## config.mk

```make
export PLATFORM = asap7
export DESIGN_NAME = mrmac_gt_reset_seq_flat
export DESIGN_NICKNAME = d
export VERILOG_FILES = /design/src/rtl/mrmac_gt_reset_seq_if.sv /design/src/rtl/mrmac_gt_reset_seq.sv /design/src/flat_wrapper.sv
export SDC_FILE = /design/constraint.sdc
export NUM_CORES = 1
export LEC_CHECK = 0
export BUFFER_PORTS_ARGS = -buffer_cell BUFx2_ASAP7_75t_R
export CELL_PAD_IN_SITES_DETAIL_PLACEMENT = 0
export CELL_PAD_IN_SITES_GLOBAL_PLACEMENT = 1
export CORE_MARGIN = 1.2
export CORE_UTILIZATION = 46
export CORNER = WC
export CTS_CLUSTER_SIZE = 40
export DETAILED_ROUTE_END_ITERATION = 10
export GPL_TIMING_DRIVEN = 0
export PLACE_DENSITY = 0.89
export SLEW_MARGIN = 25
export SYNTH_ARGS = -nofsm -noshare
export SYNTH_HDL_FRONTEND = slang
export SYNTH_SLANG_ARGS = --single-unit
```

## constraint.sdc

```tcl
# times in ps, capacitances in fF
create_clock -name pl_clk -period 620 [get_ports pl_clk]
set_input_delay 31 -clock pl_clk [delete_from_list [all_inputs] [get_ports pl_clk]]
set_output_delay 31 -clock pl_clk [all_outputs]
set_load 0.5 [all_outputs]
```

## src/rtl/mrmac_gt_reset_seq_if.sv

```systemverilog
// Port bundle of the MRMAC GT reset sequencer: per-port requests/done in,
// per-port GT reset and status out.
interface mrmac_gt_reset_seq_if #(
   parameter int NUM_PORTS = 4,
   parameter int RW        = 2
);
   logic [NUM_PORTS-1:0]    start;
   logic [NUM_PORTS-1:0]    stop;
   logic [NUM_PORTS-1:0]    stat_mst_reset_done;
   logic [NUM_PORTS-1:0]    gt_reset_all_out;
   logic [NUM_PORTS-1:0]    port_ready;
   logic [NUM_PORTS-1:0]    port_fail;
   logic [3*NUM_PORTS-1:0]  port_state;
   logic [RW*NUM_PORTS-1:0] retry_cnt;
   logic [NUM_PORTS-1:0]    link_drop;
   logic [8*NUM_PORTS-1:0]  drop_cnt;
   logic                    busy;

   modport master (
      output start, stop, stat_mst_reset_done,
      input  gt_reset_all_out, port_ready, port_fail, port_state,
             retry_cnt, link_drop, drop_cnt, busy
   );

   modport slave (
      input  start, stop, stat_mst_reset_done,
      output gt_reset_all_out, port_ready, port_fail, port_state,
             retry_cnt, link_drop, drop_cnt, busy
   );
endinterface

```

## src/rtl/mrmac_gt_reset_seq.sv

```systemverilog
// Per-port GT reset/bring-up sequencer: hold GT reset, wait for synchronised
// reset-done, retry on timeout, report ready/fail and link drops.
module mrmac_gt_reset_seq #(
   parameter int NUM_PORTS      = 4,
   parameter int RESET_CYCLES   = 16,
   parameter int TIMEOUT_CYCLES = 1024,
   parameter int MAX_RETRY      = 3,
   parameter int SYNC_STAGES    = 2,
   parameter int AUTO_RECOVER   = 1
) (
   input  logic pl_clk,
   input  logic pl_reset,
   mrmac_gt_reset_seq_if.slave bus
);
   localparam int RW   = (MAX_RETRY > 0) ? $clog2(MAX_RETRY + 1) : 1;
   localparam int CMAX = (RESET_CYCLES > TIMEOUT_CYCLES) ? RESET_CYCLES : TIMEOUT_CYCLES;
   localparam int CW   = $clog2(CMAX + 1);
   localparam logic [CW-1:0] RST_LAST = CW'(RESET_CYCLES - 1);
   localparam logic [CW-1:0] TMO_LAST = CW'(TIMEOUT_CYCLES - 1);

   typedef enum logic [2:0] {
      IDLE = 3'd0, RST = 3'd1, WAIT = 3'd2, UP = 3'd3, FAIL = 3'd4
   } state_t;

   logic [NUM_PORTS-1:0][2:0]             st_q, st_d;
   logic [NUM_PORTS-1:0][CW-1:0]          cnt_q, cnt_d;
   logic [NUM_PORTS-1:0][RW-1:0]          rty_q, rty_d;
   logic [NUM_PORTS-1:0][7:0]             drop_q;
   logic [NUM_PORTS-1:0][SYNC_STAGES-1:0] sync_q;
   logic [NUM_PORTS-1:0]                  drop_d, done_sync;
   logic [NUM_PORTS-1:0]                  gt_q, rdy_q, fail_q, ldrop_q;
   logic                                  busy_d, busy_q;

   // Next-state per port; stop outranks start, start outranks internal moves.
   always_comb begin
      st_d   = st_q;
      cnt_d  = cnt_q;
      rty_d  = rty_q;
      drop_d = '0;
      busy_d = 1'b0;
      for (int i = 0; i < NUM_PORTS; i++) begin
         done_sync[i] = sync_q[i][SYNC_STAGES-1];
         if (bus.stop[i]) begin
            st_d[i]  = IDLE;
            cnt_d[i] = '0;
         end else begin
            case (st_q[i])
               IDLE, FAIL: if (bus.start[i]) begin
                  st_d[i]  = RST;
                  cnt_d[i] = '0;
                  rty_d[i] = '0;
               end
               RST: if (cnt_q[i] == RST_LAST) begin
                  st_d[i]  = WAIT;
                  cnt_d[i] = '0;
               end else begin
                  cnt_d[i] = cnt_q[i] + 1'b1;
               end
               WAIT: if (done_sync[i]) begin
                  st_d[i]  = UP;
                  cnt_d[i] = '0;
               end else if (cnt_q[i] == TMO_LAST) begin
                  cnt_d[i] = '0;
                  if (int'(rty_q[i]) < MAX_RETRY) begin
                     rty_d[i] = rty_q[i] + 1'b1;
                     st_d[i]  = RST;
                  end else begin
                     st_d[i]  = FAIL;
                  end
               end else begin
                  cnt_d[i] = cnt_q[i] + 1'b1;
               end
               // UP is only reached with done_sync high, so a low here is a falling edge.
               UP: if (bus.start[i]) begin
                  st_d[i]  = RST;
                  cnt_d[i] = '0;
                  rty_d[i] = '0;
               end else if (!done_sync[i]) begin
                  drop_d[i] = 1'b1;
                  cnt_d[i]  = '0;
                  if (AUTO_RECOVER != 0) begin
                     st_d[i]  = RST;
                     rty_d[i] = '0;
                  end else begin
                     st_d[i]  = FAIL;
                  end
               end
               default: begin
                  st_d[i]  = IDLE;
                  cnt_d[i] = '0;
               end
            endcase
         end
         if (st_d[i] == RST || st_d[i] == WAIT) busy_d = 1'b1;
      end
   end

   // Status outputs are decoded from next state so they line up with port_state.
   always_ff @(posedge pl_clk) begin
      if (pl_reset) begin
         st_q    <= '0;
         cnt_q   <= '0;
         rty_q   <= '0;
         drop_q  <= '0;
         sync_q  <= '0;
         gt_q    <= '1;
         rdy_q   <= '0;
         fail_q  <= '0;
         ldrop_q <= '0;
         busy_q  <= 1'b0;
      end else begin
         st_q    <= st_d;
         cnt_q   <= cnt_d;
         rty_q   <= rty_d;
         ldrop_q <= drop_d;
         busy_q  <= busy_d;
         for (int i = 0; i < NUM_PORTS; i++) begin
            sync_q[i] <= {sync_q[i][SYNC_STAGES-2:0], bus.stat_mst_reset_done[i]};
            gt_q[i]   <= (st_d[i] == IDLE) || (st_d[i] == RST) || (st_d[i] == FAIL);
            rdy_q[i]  <= (st_d[i] == UP);
            fail_q[i] <= (st_d[i] == FAIL);
            if (drop_d[i] && drop_q[i] != 8'hFF) drop_q[i] <= drop_q[i] + 8'd1;
         end
      end
   end

   assign bus.gt_reset_all_out = gt_q;
   assign bus.port_ready       = rdy_q;
   assign bus.port_fail        = fail_q;
   assign bus.port_state       = st_q;
   assign bus.retry_cnt        = rty_q;
   assign bus.link_drop        = ldrop_q;
   assign bus.drop_cnt         = drop_q;
   assign bus.busy             = busy_q;
endmodule

```

## src/flat_wrapper.sv

```systemverilog
// flat-port wrapper written by rule: the top's interface ports become plain ports
module mrmac_gt_reset_seq_flat 
#(
   parameter int NUM_PORTS      = 4,
   parameter int RESET_CYCLES   = 16,
   parameter int TIMEOUT_CYCLES = 1024,
   parameter int MAX_RETRY      = 3,
   parameter int SYNC_STAGES    = 2,
   parameter int AUTO_RECOVER   = 1
)
  (pl_clk, pl_reset, bus_start, bus_stop, bus_stat_mst_reset_done, bus_gt_reset_all_out, bus_port_ready, bus_port_fail, bus_port_state, bus_retry_cnt, bus_link_drop, bus_drop_cnt, bus_busy);
  mrmac_gt_reset_seq_if #(.NUM_PORTS(NUM_PORTS), .RW(2)) bus_i ();
  input  logic pl_clk;
  input  logic pl_reset;
  input wire logic [$bits(bus_i.start)-1:0] bus_start;
  input wire logic [$bits(bus_i.stop)-1:0] bus_stop;
  input wire logic [$bits(bus_i.stat_mst_reset_done)-1:0] bus_stat_mst_reset_done;
  output wire logic [$bits(bus_i.gt_reset_all_out)-1:0] bus_gt_reset_all_out;
  output wire logic [$bits(bus_i.port_ready)-1:0] bus_port_ready;
  output wire logic [$bits(bus_i.port_fail)-1:0] bus_port_fail;
  output wire logic [$bits(bus_i.port_state)-1:0] bus_port_state;
  output wire logic [$bits(bus_i.retry_cnt)-1:0] bus_retry_cnt;
  output wire logic [$bits(bus_i.link_drop)-1:0] bus_link_drop;
  output wire logic [$bits(bus_i.drop_cnt)-1:0] bus_drop_cnt;
  output wire logic [$bits(bus_i.busy)-1:0] bus_busy;
  assign bus_i.start = bus_start;
  assign bus_i.stop = bus_stop;
  assign bus_i.stat_mst_reset_done = bus_stat_mst_reset_done;
  assign bus_gt_reset_all_out = bus_i.gt_reset_all_out;
  assign bus_port_ready = bus_i.port_ready;
  assign bus_port_fail = bus_i.port_fail;
  assign bus_port_state = bus_i.port_state;
  assign bus_retry_cnt = bus_i.retry_cnt;
  assign bus_link_drop = bus_i.link_drop;
  assign bus_drop_cnt = bus_i.drop_cnt;
  assign bus_busy = bus_i.busy;
  mrmac_gt_reset_seq #(.NUM_PORTS(NUM_PORTS), .RESET_CYCLES(RESET_CYCLES), .TIMEOUT_CYCLES(TIMEOUT_CYCLES), .MAX_RETRY(MAX_RETRY), .SYNC_STAGES(SYNC_STAGES), .AUTO_RECOVER(AUTO_RECOVER)) u_core (.pl_clk(pl_clk), .pl_reset(pl_reset), .bus(bus_i));
endmodule
```

# After elaboration in Yosys (flattened, before gate mapping)
# Cells that the tools add are included.
[word_totals]
register_bits = 121
inputBits = 14
wordCells = 265
[classes]
addsub = 12
n_lt_le_gt_ge = 4
eq_ne = 64
mux = 112
n_bitwise = 4
n_reduce_logical = 44
[op_table]
columns = ["operator", "count"]
rows = [
  ["11-bit two-way mux", 24],
  ["11-bit one-hot mux with 4 select lines", 4],
  ["3-bit two-way mux", 32],
  ["3-bit by 2-bit == test with 1-bit output, second input constant", 16],
  ["2-bit two-way mux", 24],
  ["3-bit one-hot mux with 4 select lines", 4],
  ["11-bit by 1-bit adder with 11-bit output, second input constant", 4],
  ["11-bit by 10-bit == test with 1-bit output, second input constant", 4],
  ["11-bit by 4-bit == test with 1-bit output, second input constant", 4],
  ["8-bit by 1-bit adder with 8-bit output, second input constant", 4],
  ["8-bit inequality test, second input constant", 4],
  ["7-bit AND reduction", 4],
  ["3-bit by 1-bit == test with 1-bit output, second input constant", 8],
  ["3-bit == test, second input constant", 8],
  ["3-bit logical NOT", 8],
  ["2-bit one-hot mux with 3 select lines", 4],
  ["1-bit two-way mux", 20],
  ["2-bit by 1-bit inequality test with 1-bit output, second input constant", 8],
  ["2-bit inequality test, second input constant", 8],
  ["2-bit OR reduction", 8],
  ["1-bit logical OR", 12],
  ["3-bit inequality test, second input constant", 4],
  ["3-bit nonzero test", 4],
  ["2-bit by 1-bit adder with 2-bit output, second input constant", 4],
  ["other kinds (4)", 16],
]

# Longest topological paths before layout
# Gate-level depths: netlist of run 1.
[depth]
word_depth = 12
depth_mapped = 10
depth_no_buf = 6

# Least setup slack after synthesis of run 1
# Ideal clock, no wire load.
[synth_timing]
path_type = "reg2reg"
start = "reg u_core.cnt_q[37] (netlist bit)"
end = "reg u_core.rty_q, in the netlist u_core.bus.retry_cnt[6]"
t_arrival_ps = 477.3
t_required_ps = 592.4
setup_slack_ps = 115.1
stages_incl_launch_ff = 8
n_path_buf = 1
cell_sequence = "DFFHQNx1 OR5x1 OR4x1 OR2x2 AO221x1 OAI21x1 OA211x2 BUFx2"
[synth_between]
elab_chain_len = 3
[synth_rtl]
columns = ["item", "line_no", "text"]
rows = [
  ["start: declaration", "mrmac_gt_reset_seq.sv:26", "logic [NUM_PORTS-1:0][CW-1:0] cnt_q, cnt_d;"],
  ["start signal: assignment", "mrmac_gt_reset_seq.sv:113", "cnt_q <= cnt_d;"],
  ["11-bit by 10-bit == test with 1-bit output", "mrmac_gt_reset_seq.sv:62", "end else if (cnt_q[i] == TMO_LAST) begin"],
  ["2-bit by 1-bit inequality test with 1-bit output (no line)", "--", ""],
  ["7-bit AND reduction (no line)", "--", ""],
  ["end signal: assignment", "mrmac_gt_reset_seq.sv:114", "rty_q <= rty_d;"],
  ["end: declaration", "mrmac_gt_reset_seq.sv:27", "logic [NUM_PORTS-1:0][RW-1:0] rty_q, rty_d;"],
]
# Every way passes these cells.
# A chain may end at the register's enable or synchronous reset.

# Worst setup path after layout of run 1
[layout_timing]
start = "reg u_core.st_q, in the netlist u_core.bus.port_state[2]"
end = "reg u_core.drop_q, in the netlist u_core.bus.drop_cnt[6]"
[layout_between]
elab_chain_len = 4
[layout_rtl]
columns = ["item", "line_no", "text"]
rows = [
  ["start: declaration", "mrmac_gt_reset_seq.sv:25", "logic [NUM_PORTS-1:0][2:0] st_q, st_d;"],
  ["start signal: assignment", "mrmac_gt_reset_seq.sv:112", "st_q <= st_d;"],
  ["3-bit by 2-bit == test with 1-bit output", "mrmac_gt_reset_seq.sv:47", "case (st_q[i])"],
  ["1-bit two-way mux", "mrmac_gt_reset_seq.sv:47", ""],
  ["1-bit two-way mux", "mrmac_gt_reset_seq.sv:43", "if (bus.stop[i]) begin"],
  ["1-bit logical AND", "mrmac_gt_reset_seq.sv:122", "if (drop_d[i] && drop_q[i] != 8'hFF) drop_q[i] <= drop_q[i] + 8'd1;"],
  ["end signal: assignment", "mrmac_gt_reset_seq.sv:104", "drop_q <= '0;"],
  ["end: declaration", "mrmac_gt_reset_seq.sv:28", "logic [NUM_PORTS-1:0][7:0] drop_q;"],
]
# Every way passes these cells.

==> out/qor.tcl, run 1 <==
set qor(setup_tns_ps) 0
set qor(synth.avg_cell_area_um2) 0.1250
set qor(floorplan.io_pins) 83
set qor(max_clock_freq_mhz) 1873
set qor(ys_ff_latch) 117
set qor(start_kind) {flop}
set qor(tritoncts.num_buffers) 17
set qor(design.core.area_um2) 183.7
set qor(post_route_cells_drive_above_1_share) 0.3761
set qor(max_cap_violations) 0
set qor(clock_sinks) 117
set qor(worst-r2r-setup-slack_ps) 86
set qor(cell_taking_the_most_area_after_synthesis) {DFFHQNx1}
set qor(die_x_um) 16.06
set qor(ctsHtreeMaxLevel) 4
set qor(hold_path_end) {u_core.bus.port_state[2]}
set qor(timing.final.max_slew_violations) 0
set qor(finalNetCount) 829
set qor(vias) 6432
set qor(path_common_cell) {OR5x1}
set qor(fp.dieArea_um2) 258.0
set qor(reg2regPathDepth) 7
set qor(vias_per_cell) 6.939
set qor(asyncSetResetFlopFracSynth) 0
set qor(synthFlopType) {DFFHQNx1}
set qor(global_route.overflow_total) 0
set qor(crit_path_max_incr_delay_ps) 107
set qor(drt-m2-wl_um) 643
set qor(die_height_um) 16.06
set qor(timing.critical_path.to_type) {flop}
set qor(clock_path_buffers) 2
set qor(headroom_to_the_max_slew_limit) 0.6145
set qor(power.ir.vdd_worst_v) 0.001344
set qor(wl_per_cell_um) 1.840
set qor(worst_r2r_endpoint) {u_core.bus.drop_cnt[6]}
set qor(synth_top_cell_area_share) 0.3973
set qor(cpLargestDelayFamily) {simple AND/OR/NAND/NOR gates}
set qor(critical_path_required_time_ps) 722
set qor(groute.usage.overall) 0.08092
set qor(worst_slack_ps) 86.06
set qor(ys_seq_area_frac) 0.3973
set qor(critical_path.max_fanout) 6
set qor(drt_pre_antenna_iters) 4
set qor(synth.most_common_cell) {DFFHQNx1}
set qor(pin_count_of_the_biggest_net_entering_global_routing) 17
set qor(crit_chain) {INVx2, OR5x1, OR5x1, OR4x1, NAND2x1, OA211x2, BUFx6f}
set qor(finish.cell_count_without_fillers) 927
set qor(initialDrtViolationCount) 150
set qor(synth_top_cells_by_count) {DFFHQNx1 (117), INVx1 (96), AND3x1 (53)}
set qor(timing.hold.worst_path_depth) 5
set qor(port_buffers) 81
set qor(crit_arrival_ps) 636
set qor(critical_path.reg2reg.startpoint) {u_core.bus.port_state[2]}
set qor(path_clk_slew_ps) 22
set qor(dp.cells) 868
set qor(cts_tree) {done}
set qor(placed_wire_length_estimate_um) 1293
set qor(num_antenna_cells) 0
set qor(synthesis.area_um2) 85.88
set qor(hp-start) {bus_stop[0]}
set qor(rsz0062_at_grt) {false}
set qor(detail_route.wirelength_um) 1706
set qor(skew_pair_late_insertion_delay_ps) 124
set qor(min_period_over_period) 0.8612
set qor(cp.buffers_inverters) 2
set qor(post_dp_cell_area_um2) 94.70
set qor(post_syn_instances) 687
set qor(timing.hold.worst.class) {in2reg}
set qor(drc_errors) 0
set qor(fin_worst_hold_slack_ps) 5.519
set qor(slowest_stage) {OR5x1}
set qor(flow.area_growth_from_synthesis_pct) 19.12
set qor(crit_type) {reg2reg}
set qor(distinct_cell_type_count_of_the_synthesized_netlist) 35
set qor(powerDensity_nw_per_um2) 4035
set qor(first_global_vias) 6031
set qor(min_period_ps) 533.9
set qor(route.m4.wl_um) 145
set qor(count_of_cells_resized_by_post_cts_repair) 0
set qor(finClkSkew_ps) 8.662
set qor(number_of_hold_violations_in_the_final_report) 0
set qor(finalWeightedCongestion) 0.5871
set qor(ant_nets) 0
set qor(grt_pass1_wl_um) 2755
set qor(run_status) {complete, no violations}
set qor(dp_worst_slack_ps) 90.46
set qor(clk_root_buffer_cell) {BUFx4}
set qor(floorplan.rows) 50
set qor(final_area_um2) 102.3
set qor(cp-startpoint) {u_core.bus.port_state[2]}
set qor(synth-warning-count) 1
set qor(setup_viol) 0
set qor(syn_nets) 701
set qor(power.leakage_nw) 1431
set qor(initial_core_util) 0.4675
set qor(m3WireLength_um) 865
set qor(synth_area_leaders) {DFFHQNx1 (40%), AND3x1 (5.4%), INVx1 (4.9%)}
set qor(tightest_slew_ps) 123.4
set qor(dr.max_layer_used) {M5}
[layout by cell type (no fill, tap or decap), drive strengths merged, types with 3 or more instances in the layout]
master,synthesis,routed
BUF,39,176
DFFHQN,117,117
INV,98,101
AND3,53,53
OR3,44,44
AND2,42,42
NAND2,38,38
NOR2,32,32
OA21,29,29
OAI21,26,26
OR4,25,25
AO21,19,19
OR2,19,19
OR5,15,15
OA211,14,14
AO32,12,12
XNOR2,11,11
AOI21,10,10
XOR2,10,10
AND4,8,8
AOI211,7,7
NOR3,6,6
NAND3,3,3
AO221,3,3
[area by class of cell]
| class | count | area (um^2) |
|---|---|---|
| fill | 955 | 81.41 |
| multi-input combinational | 433 | 44.47 |
| sequential | 117 | 34.12 |
| timing repair buffer | 109 | 7.946 |
| clock buffer | 28 | 5.278 |
| inverter | 98 | 4.316 |
| buffer | 39 | 2.974 |
| tap | 100 | 2.916 |
| clock inverter | 3 | 0.2770 |
[worst max-delay path by stage]
stage,slack [ps],cells after the start,endpoint
5_1_grt,75,7,u_core.bus.drop_cnt[6]
4_1_cts,88,7,u_core.bus.drop_cnt[6]
2_1_floorplan,115,7,u_core.bus.retry_cnt[6]
6_report,86,7,u_core.bus.drop_cnt[6]
3_5_place_dp,90,7,u_core.bus.retry_cnt[6]
3_3_place_gp,92,7,u_core.bus.retry_cnt[6]
[metrics by stage]
step             util  power [mW]
2_1_floorplan       -      0.2015
3_3_place_gp   0.5155      0.2065
3_5_place_dp   0.5155      0.2068
4_1_cts        0.5568      0.4143
5_1_grt        0.5568      0.4223
6_report       0.5568      0.4128
[flip-flops by register name (all words and copies together) (netlist names)]
name	flops
u_core.bus.port_state	12
u_core.bus.gt_reset_all_out	4
u_core.bus.drop_cnt	32
u_core.bus.port_ready	4
u_core.sync_q	4
u_core.bus.busy	1
u_core.cnt_q	44
u_core.bus.link_drop	4
u_core.bus.retry_cnt	8
u_core.done_sync	4
[cells by family after synthesis]
logic type,after synthesis,synth area share
buf+inv,137,0.08489
xor+xnor,21,0.03922
simple gates,286,0.3102
compound gates,126,0.1684
flops,117,0.3973
[power breakdown]
part | internal, mW | switching [mW] | total [mW]
logic | 0.0105 | 0.0126 | 0.0242
clock network | 0.138 | 0.0712 | 0.209
registers | 0.178 | 0.00105 | 0.179
[worst register-to-register path, stage delays in order, from the launching register on]
cell and delay [ps]:
DFFHQNx1 105, INVx2 32, OR5x1 105, OR5x1 108, OR4x1 75, NAND2x1 20, OA211x2 44, BUFx6f 24
[routing by layer]
layer  track usage  vias to the layer above
M7               0                        -
M5         0.02248                        0
M4         0.03017                       88
M3          0.1675                      342
M1               -                     2597
M2          0.1729                     3405
M6               0                        0
[timing repair]
| action | in CTS | in global routing |
|---|---|---|
| setup buffers | 0 | 0 |
| hold buffers | 28 | 0 |
| hold endpoints to repair | 30 | 0 |
| endpoints found under the setup margin | 0 | 0 |
No activity file was read; power rests on OpenSTA's default activity.
==> run 2, diff against run 1 <==
--- a/config.mk
+++ b/config.mk
@@ -9,12 +9,12 @@
 export CELL_PAD_IN_SITES_DETAIL_PLACEMENT = 0
 export CELL_PAD_IN_SITES_GLOBAL_PLACEMENT = 1
 export CORE_MARGIN = 1.2
-export CORE_UTILIZATION = 46
+export CORE_UTILIZATION = 30
 export CORNER = WC
 export CTS_CLUSTER_SIZE = 40
 export DETAILED_ROUTE_END_ITERATION = 10
 export GPL_TIMING_DRIVEN = 0
-export PLACE_DENSITY = 0.89
+export PLACE_DENSITY = 0.65
 export SLEW_MARGIN = 25
 export SYNTH_ARGS = -nofsm -noshare
 export SYNTH_HDL_FRONTEND = slang
==> out/qor.tcl, run 2 (same netlist as run 1, synthesis figures left out) <==
set qor(slowest_stage) {DFFHQNx1} ;# was OR5x1
set qor(run_status) {complete, no violations} ;# unchanged
set qor(global_route.overflow_total) 0 ;# unchanged
set qor(grt_use_m4) 0.02094 ;# was 0.03017
set qor(reg2regPathDepth) 7 ;# unchanged
set qor(finClkSkew_ps) 9.046 ;# was 8.662 ps
set qor(m3_usage) 0.1055 ;# was 0.1675
set qor(min_period_over_period) 0.8603 ;# was 0.8612
set qor(crit_path_max_incr_delay_ps) 107 ;# about the same
set qor(floorplan.rows) 62 ;# was 50
set qor(grtUsagem2) 0.1419 ;# was 0.1729
set qor(timing.hold.worst_path_depth) 4 ;# was 5
set qor(finalWeightedCongestion) 0.5155 ;# was 0.5871
set qor(vias_per_cell) 6.580 ;# was 6.939
set qor(final_area_um2) 104.1 ;# was 102.3 um^2
set qor(power.leakage_nw) 1458 ;# was 1431 nW
set qor(post-cts-setup-buffer-count) 0 ;# unchanged
set qor(drt_pre_antenna_iters) 4 ;# unchanged
set qor(layout.cells.most_common) {BUFx2} ;# unchanged
set qor(critical_path.max_fanout) 6 ;# unchanged
set qor(registers.top_by_ff_count) {u_core.cnt_q} ;# unchanged
set qor(timing.hold.worst.class) {in2reg} ;# unchanged
set qor(die_x_um) 19.32 ;# was 16.06 um
set qor(timing.final.max_slew_violations) 0 ;# unchanged
set qor(tightest_slew_ps) 119.2 ;# was 123.4 ps
set qor(max_reg_flops) 44 ;# unchanged
set qor(critical_path_required_time_ps) 720 ;# was 722 ps
set qor(ant_nets) 0 ;# unchanged
set qor(timing.critical_path.to_type) {flop} ;# unchanged
set qor(ctsHtreeMaxLevel) 4 ;# unchanged
set qor(post_dp_cell_area_um2) 95.40 ;# was 94.70 um^2
set qor(vias) 6264 ;# was 6,432
set qor(worst_r2r_endpoint) {u_core.bus.retry_cnt[6]} ;# was u_core.bus.drop_cnt[6]
set qor(critical_path.reg2reg.startpoint) {u_core.cnt_q[37]} ;# was u_core.bus.port_state[2]
set qor(worst-r2r-setup-slack_ps) 87 ;# was 86 ps
set qor(cp.buffers_inverters) 1 ;# was 2
set qor(power.total_mw) 0.4521 ;# was 0.4128 mW
set qor(crit_chain) {OR5x1, OR4x1, OR2x2, AO221x1, OAI21x1, OA211x2, BUFx2} ;# was INVx2, OR5x1, OR5x1, OR4x1, NAND2x1, OA211x2, BUFx6f
set qor(setup_tns_ps) 0 ;# unchanged
set qor(flow.area_growth_from_synthesis_pct) 21.27 ;# was 19.12%
set qor(first_global_vias) 5611 ;# was 6,031
set qor(tritoncts.num_buffers) 17 ;# unchanged
set qor(num_antenna_cells) 0 ;# unchanged
set qor(power.ir.vdd_worst_v) 0.001663 ;# was 0.001344 V
set qor(commonest_cells_after_routing_fill_and_taps_aside) {BUFx2 (143), DFFHQNx1 (117), INVx1 (96)} ;# was BUFx2 (146), DFFHQNx1 (117), INVx1 (96)
set qor(setup_viol) 0 ;# unchanged
set qor(powerDensity_nw_per_um2) 4341 ;# was 4035 nW/um^2
set qor(number_of_hold_violations_in_the_final_report) 0 ;# unchanged
set qor(max_clock_freq_mhz) 1875 ;# was 1873 MHz
set qor(post_route_cells_drive_above_1_share) 0.3768 ;# was 0.3761
set qor(die_height_um) 19.32 ;# was 16.06 um
set qor(crit_type) {reg2reg} ;# unchanged
set qor(count_of_cells_resized_by_post_cts_repair) 0 ;# unchanged
set qor(drc_errors) 0 ;# unchanged
set qor(grt_pass1_wl_um) 2749 ;# was 2755 um
set qor(start_kind) {flop} ;# unchanged
set qor(skew_pair_late_insertion_delay_ps) 123 ;# was 124 ps
set qor(fp.dieArea_um2) 373.2 ;# was 258.0 um^2
set qor(wl_per_cell_um) 1.855 ;# was 1.840 um
set qor(max_cap_violations) 0 ;# unchanged
set qor(clock_sinks) 117 ;# unchanged
set qor(finalNetCount) 829 ;# unchanged
set qor(design.core.area_um2) 282.0 ;# was 183.7 um^2
set qor(floorplan.io_pins) 83 ;# unchanged
set qor(min_period_ps) 533.4 ;# was 533.9 ps
set qor(rsz0062_at_grt) {false} ;# unchanged
set qor(busiest_layer) {M2} ;# unchanged
set qor(headroom_to_the_max_slew_limit) 0.6275 ;# was 0.6145
set qor(clock_path_buffers) 2 ;# unchanged
set qor(crit_arrival_ps) 634 ;# was 636 ps
set qor(hp-start) {bus_start[3]} ;# was bus_stop[0]
set qor(cts_tree) {done} ;# unchanged
set qor(initial_core_util) 0.3045 ;# was 0.4675
set qor(groute.usage.overall) 0.05823 ;# was 0.08092
set qor(initialDrtViolationCount) 70 ;# was 150
set qor(port_buffers) 81 ;# unchanged
set qor(hold_path_end) {u_core.bus.link_drop[3]} ;# was u_core.bus.port_state[2]
set qor(cpLargestDelayFamily) {simple AND/OR/NAND/NOR gates} ;# unchanged
set qor(pin_count_of_the_biggest_net_entering_global_routing) 17 ;# unchanged
set qor(finish.cell_count_without_fillers) 952 ;# was 927
set qor(dp.cells) 892 ;# was 868
set qor(clk_root_buffer_cell) {BUFx4} ;# unchanged
set qor(placed_wire_length_estimate_um) 1331 ;# was 1293 um
set qor(detail_route.wirelength_um) 1766 ;# was 1706 um
set qor(path_clk_slew_ps) 21 ;# was 22 ps
## run 2: changes by cell type in the layout (fill, tap and decap cells not counted), sizes merged
cell | before | now
BUF | 176 | 175
INV | 101 | 103
## run 2: worst max path at each step
stage                     cells after the start              from                 endpoint  slack, ps
after CTS                                     7  u_core.cnt_q[37]  u_core.bus.retry_cnt[6]         86
after floorplan                               7  u_core.cnt_q[37]  u_core.bus.retry_cnt[6]        115
after global routing                          7  u_core.cnt_q[37]  u_core.bus.retry_cnt[6]         77
final                                         7  u_core.cnt_q[37]  u_core.bus.retry_cnt[6]         87
after global placement                        7  u_core.cnt_q[37]  u_core.bus.retry_cnt[6]         88
after detailed placement                      7  u_core.cnt_q[37]  u_core.bus.retry_cnt[6]         89
## run 2: what timing repair did
action                                 in CTS  in global routing
hold buffers                               28                  0
endpoints found under the hold margin      29                  0
setup endpoints to repair                   0                  0
## run 2: stage by stage
stage | hold WS, ps | setup slack [ps] | utilization
floorplan | 24.79 | 115.1 | -
finish | 5.525 | 86.61 | 0.3693
global placement | 62.79 | 88.38 | 0.3382
detailed placement | 61.92 | 88.74 | 0.3382
global route | 2.387 | 76.64 | 0.3693
CTS | 0.8005 | 86.14 | 0.3693
## run 2: layout make-up
class                           instances  area (um^2)
Buffer                                 39        2.974
Clock buffer                           27        6.313
Clock inverter                          5       0.3937
Fill cell                            1404        177.9
Inverter                               98        4.316
Multi-Input combinational cell        433        44.47
Sequential cell                       117        34.12
Tap cell                              124        3.616
Timing Repair Buffer                  109        7.946
## run 2: metal layers
| layer | wire length (um) | part of all wire |
|---|---|---|
| M7 | 0 | 0 |
| M6 | 0 | 0 |
| M5 | 55 | 0.031 |
| M4 | 120 | 0.068 |
| M3 | 789 | 0.45 |
| M2 | 800 | 0.45 |
## run 2: worst register-to-register path: stages (launching register included)
cell      delay (ps)
DFFHQNx1         107
OR5x1            106
OR4x1             94
OR2x2             51
AO221x1           65
OAI21x1           23
OA211x2           41
BUFx2             26
## run 2: power breakdown
part           internal, mW  switching, mW
sequential            0.178        0.00113
combinational        0.0105         0.0125
clock                 0.172         0.0766
==> run 3, diff against run 2 <==
--- a/config.mk
+++ b/config.mk
@@ -14,6 +14,7 @@
 export CTS_CLUSTER_SIZE = 40
 export DETAILED_ROUTE_END_ITERATION = 10
 export GPL_TIMING_DRIVEN = 0
+export MAX_ROUTING_LAYER = M5
 export PLACE_DENSITY = 0.65
 export SLEW_MARGIN = 25
 export SYNTH_ARGS = -nofsm -noshare
==> constraint.sdc (replaced) <==
# times in ps, capacitances in fF
create_clock -name pl_clk -period 620 [get_ports pl_clk]
set_input_delay 124 -clock pl_clk [delete_from_list [all_inputs] [get_ports pl_clk]]
set_output_delay 124 -clock pl_clk [all_outputs]
set_load 0.5 [all_outputs]
==> out/qor.tcl, run 3 (same netlist as run 1, synthesis figures left out) <==
set qor(timing.final.max_slew_violations) 0 ;# unchanged
set qor(grt_pass1_wl_um) 2716 ;# was 2749 um
set qor(ant_nets) 0 ;# unchanged
set qor(registers.top_by_ff_count) {u_core.cnt_q} ;# unchanged
set qor(crit_type) {reg2reg} ;# unchanged
set qor(worst_slack_ps) 85.12 ;# was 86.61 ps
set qor(global_route.overflow_total) 0 ;# unchanged
set qor(min_period_ps) 534.9 ;# was 533.4 ps
set qor(vias) 6107 ;# was 6,264
set qor(num_antenna_cells) 0 ;# unchanged
set qor(flow.area_growth_from_synthesis_pct) 18.90 ;# was 21.27%
set qor(vias_per_cell) 6.609 ;# was 6.580
set qor(timing.hold.worst.class) {in2reg} ;# unchanged
set qor(rsz0062_at_grt) {false} ;# unchanged
set qor(run_status) {complete, no violations} ;# unchanged
set qor(tritoncts.num_buffers) 17 ;# unchanged
set qor(hp-start) {bus_stop[0]} ;# was bus_start[3]
set qor(max_cap_violations) 0 ;# unchanged
set qor(placed_wire_length_estimate_um) 1331 ;# unchanged
set qor(port_buffers) 81 ;# unchanged
set qor(clock_sinks) 117 ;# unchanged
set qor(finalNetCount) 801 ;# was 829
set qor(die_height_um) 19.32 ;# unchanged
set qor(floorplan.rows) 62 ;# unchanged
set qor(detail_route.wirelength_um) 1761 ;# was 1766 um
set qor(number_of_hold_violations_in_the_final_report) 0 ;# unchanged
set qor(post_route_cells_drive_above_1_share) 0.3550 ;# was 0.3768
set qor(clk_root_buffer_cell) {BUFx4} ;# unchanged
set qor(setup_viol) 0 ;# unchanged
set qor(dp_worst_slack_ps) 25.17 ;# was 88.74 ps
set qor(pin_count_of_the_biggest_net_entering_global_routing) 17 ;# unchanged
set qor(count_of_cells_resized_by_post_cts_repair) 0 ;# unchanged
set qor(wl_per_cell_um) 1.906 ;# was 1.855 um
set qor(fin_worst_hold_slack_ps) 26.90 ;# was 5.525 ps
set qor(timing.critical_path.to_type) {flop} ;# unchanged
set qor(ctsHtreeMaxLevel) 4 ;# unchanged
set qor(path_clk_slew_ps) 22 ;# was 21 ps
set qor(cts_tree) {done} ;# unchanged
set qor(initialDrtViolationCount) 89 ;# was 70
set qor(commonest_cells_after_routing_fill_and_taps_aside) {DFFHQNx1 (117), BUFx2 (115), INVx1 (96)} ;# was BUFx2 (143), DFFHQNx1 (117), INVx1 (96)
set qor(groute.usage.overall) 0.07534 ;# was 0.05823
set qor(finClkSkew_ps) 9.145 ;# was 9.046 ps
set qor(floorplan.io_pins) 83 ;# unchanged
set qor(initial_core_util) 0.3045 ;# unchanged
set qor(start_kind) {flop} ;# unchanged
set qor(headroom_to_the_max_slew_limit) 0.6297 ;# was 0.6275
set qor(fp.dieArea_um2) 373.2 ;# unchanged
set qor(min_period_over_period) 0.8627 ;# was 0.8603
set qor(die_x_um) 19.32 ;# unchanged
set qor(power.leakage_nw) 1426 ;# was 1458 nW
set qor(layout.cells.most_common) {DFFHQNx1} ;# was BUFx2
set qor(finalWeightedCongestion) 0.5640 ;# was 0.5155
set qor(power.ir.vdd_worst_v) 0.001660 ;# was 0.001663 V
set qor(final_core_util) 0.3620 ;# was 0.3693
set qor(worst-r2r-setup-slack_ps) 85 ;# was 87 ps
set qor(timing.hold.worst_path_depth) 2 ;# was 4
set qor(max_clock_freq_mhz) 1870 ;# was 1875 MHz
set qor(crit_arrival_ps) 635 ;# was 634 ps
set qor(critical_path_required_time_ps) 721 ;# was 720 ps
set qor(critical_path.reg2reg.startpoint) {u_core.cnt_q[37]} ;# unchanged
set qor(reg2regPathDepth) 7 ;# unchanged
set qor(post-cts-setup-buffer-count) 0 ;# unchanged
set qor(critical_path.max_fanout) 6 ;# unchanged
set qor(cts_hold_repair.buffers) 0 ;# was 28
set qor(setup_tns_ps) 0 ;# unchanged
set qor(clock_path_buffers) 2 ;# unchanged
set qor(hold_path_end) {u_core.bus.port_state[2]} ;# was u_core.bus.link_drop[3]
set qor(max_reg_flops) 44 ;# unchanged
set qor(worst_r2r_endpoint) {u_core.bus.retry_cnt[6]} ;# unchanged
set qor(powerDensity_nw_per_um2) 4410 ;# was 4341 nW/um^2
set qor(power.total_mw) 0.4503 ;# was 0.4521 mW
set qor(first_global_vias) 5476 ;# was 5,611
set qor(skew_pair_late_insertion_delay_ps) 123 ;# about the same
set qor(drc_errors) 0 ;# unchanged
set qor(drt_pre_antenna_iters) 3 ;# was 4
set qor(design.core.area_um2) 282.0 ;# unchanged
set qor(tightest_slew_ps) 118.5 ;# was 119.2 ps
## run 3: changes by cell type in the layout (fill, tap and decap cells not counted)
cell,before,now
BUFx2,143,115
## run 3: worst max-delay path by stage
| stage | startpoint | to | slack, ps | cells past startpoint |
|---|---|---|---|---|
| after floorplan | bus_start[0] | u_core.bus.drop_cnt[6] | 86 | 7 |
| after global routing | u_core.cnt_q[37] | u_core.bus.retry_cnt[6] | 76 | 7 |
| after global placement | bus_start[0] | u_core.bus.drop_cnt[6] | 24 | 8 |
| final | u_core.cnt_q[37] | u_core.bus.retry_cnt[6] | 85 | 7 |
| after detailed placement | bus_start[0] | u_core.bus.drop_cnt[6] | 25 | 8 |
| after CTS | u_core.cnt_q[37] | u_core.bus.retry_cnt[6] | 86 | 7 |
## run 3: per-stage QoR
| step | cells | area (um^2) |
|---|---|---|
| after detailed placement | 892 | 95.40 |
| after CTS | 924 | 102.1 |
| final | 924 | 102.1 |
| after floorplan | 687 | 85.88 |
| after global placement | 892 | 95.40 |
| after global routing | 924 | 102.1 |
## run 3: area by class of cell
cell class | instances | area (um^2)
fill | 1384 | 179.9
multi-input combinational | 433 | 44.47
sequential | 117 | 34.12
clock buffer | 27 | 6.313
timing repair buffer | 81 | 5.905
inverter | 98 | 4.316
tap | 124 | 3.616
buffer | 39 | 2.974
clock inverter | 5 | 0.3937
## run 3: critical path, cell delays in order (launching register included)
cell and delay, ps:
DFFHQNx1 107, OR5x1 106, OR4x1 93, OR2x2 51
AO221x1 65, OAI21x1 22, OA211x2 41, BUFx2 26
## run 3: layer usage
| metal | up-vias | part of all wire | wire, um | track usage |
|---|---|---|---|---|
| M1 | 2542 | - | - | - |
| M2 | 3262 | 0.46 | 807 | 0.1425 |
| M3 | 246 | 0.44 | 768 | 0.1014 |
| M4 | 57 | 0.062 | 110 | 0.01851 |
| M5 | 0 | 0.043 | 75 | 0.02263 |
| M6 | 0 | 0 | 0 | - |
| M7 | - | 0 | 0 | - |
## run 3: report_power, final
part	switching (mW)	leakage (nW)	internal (mW)
logic	0.0120	987	0.00897
registers	0.00113	300	0.178
clock network	0.0769	139	0.172
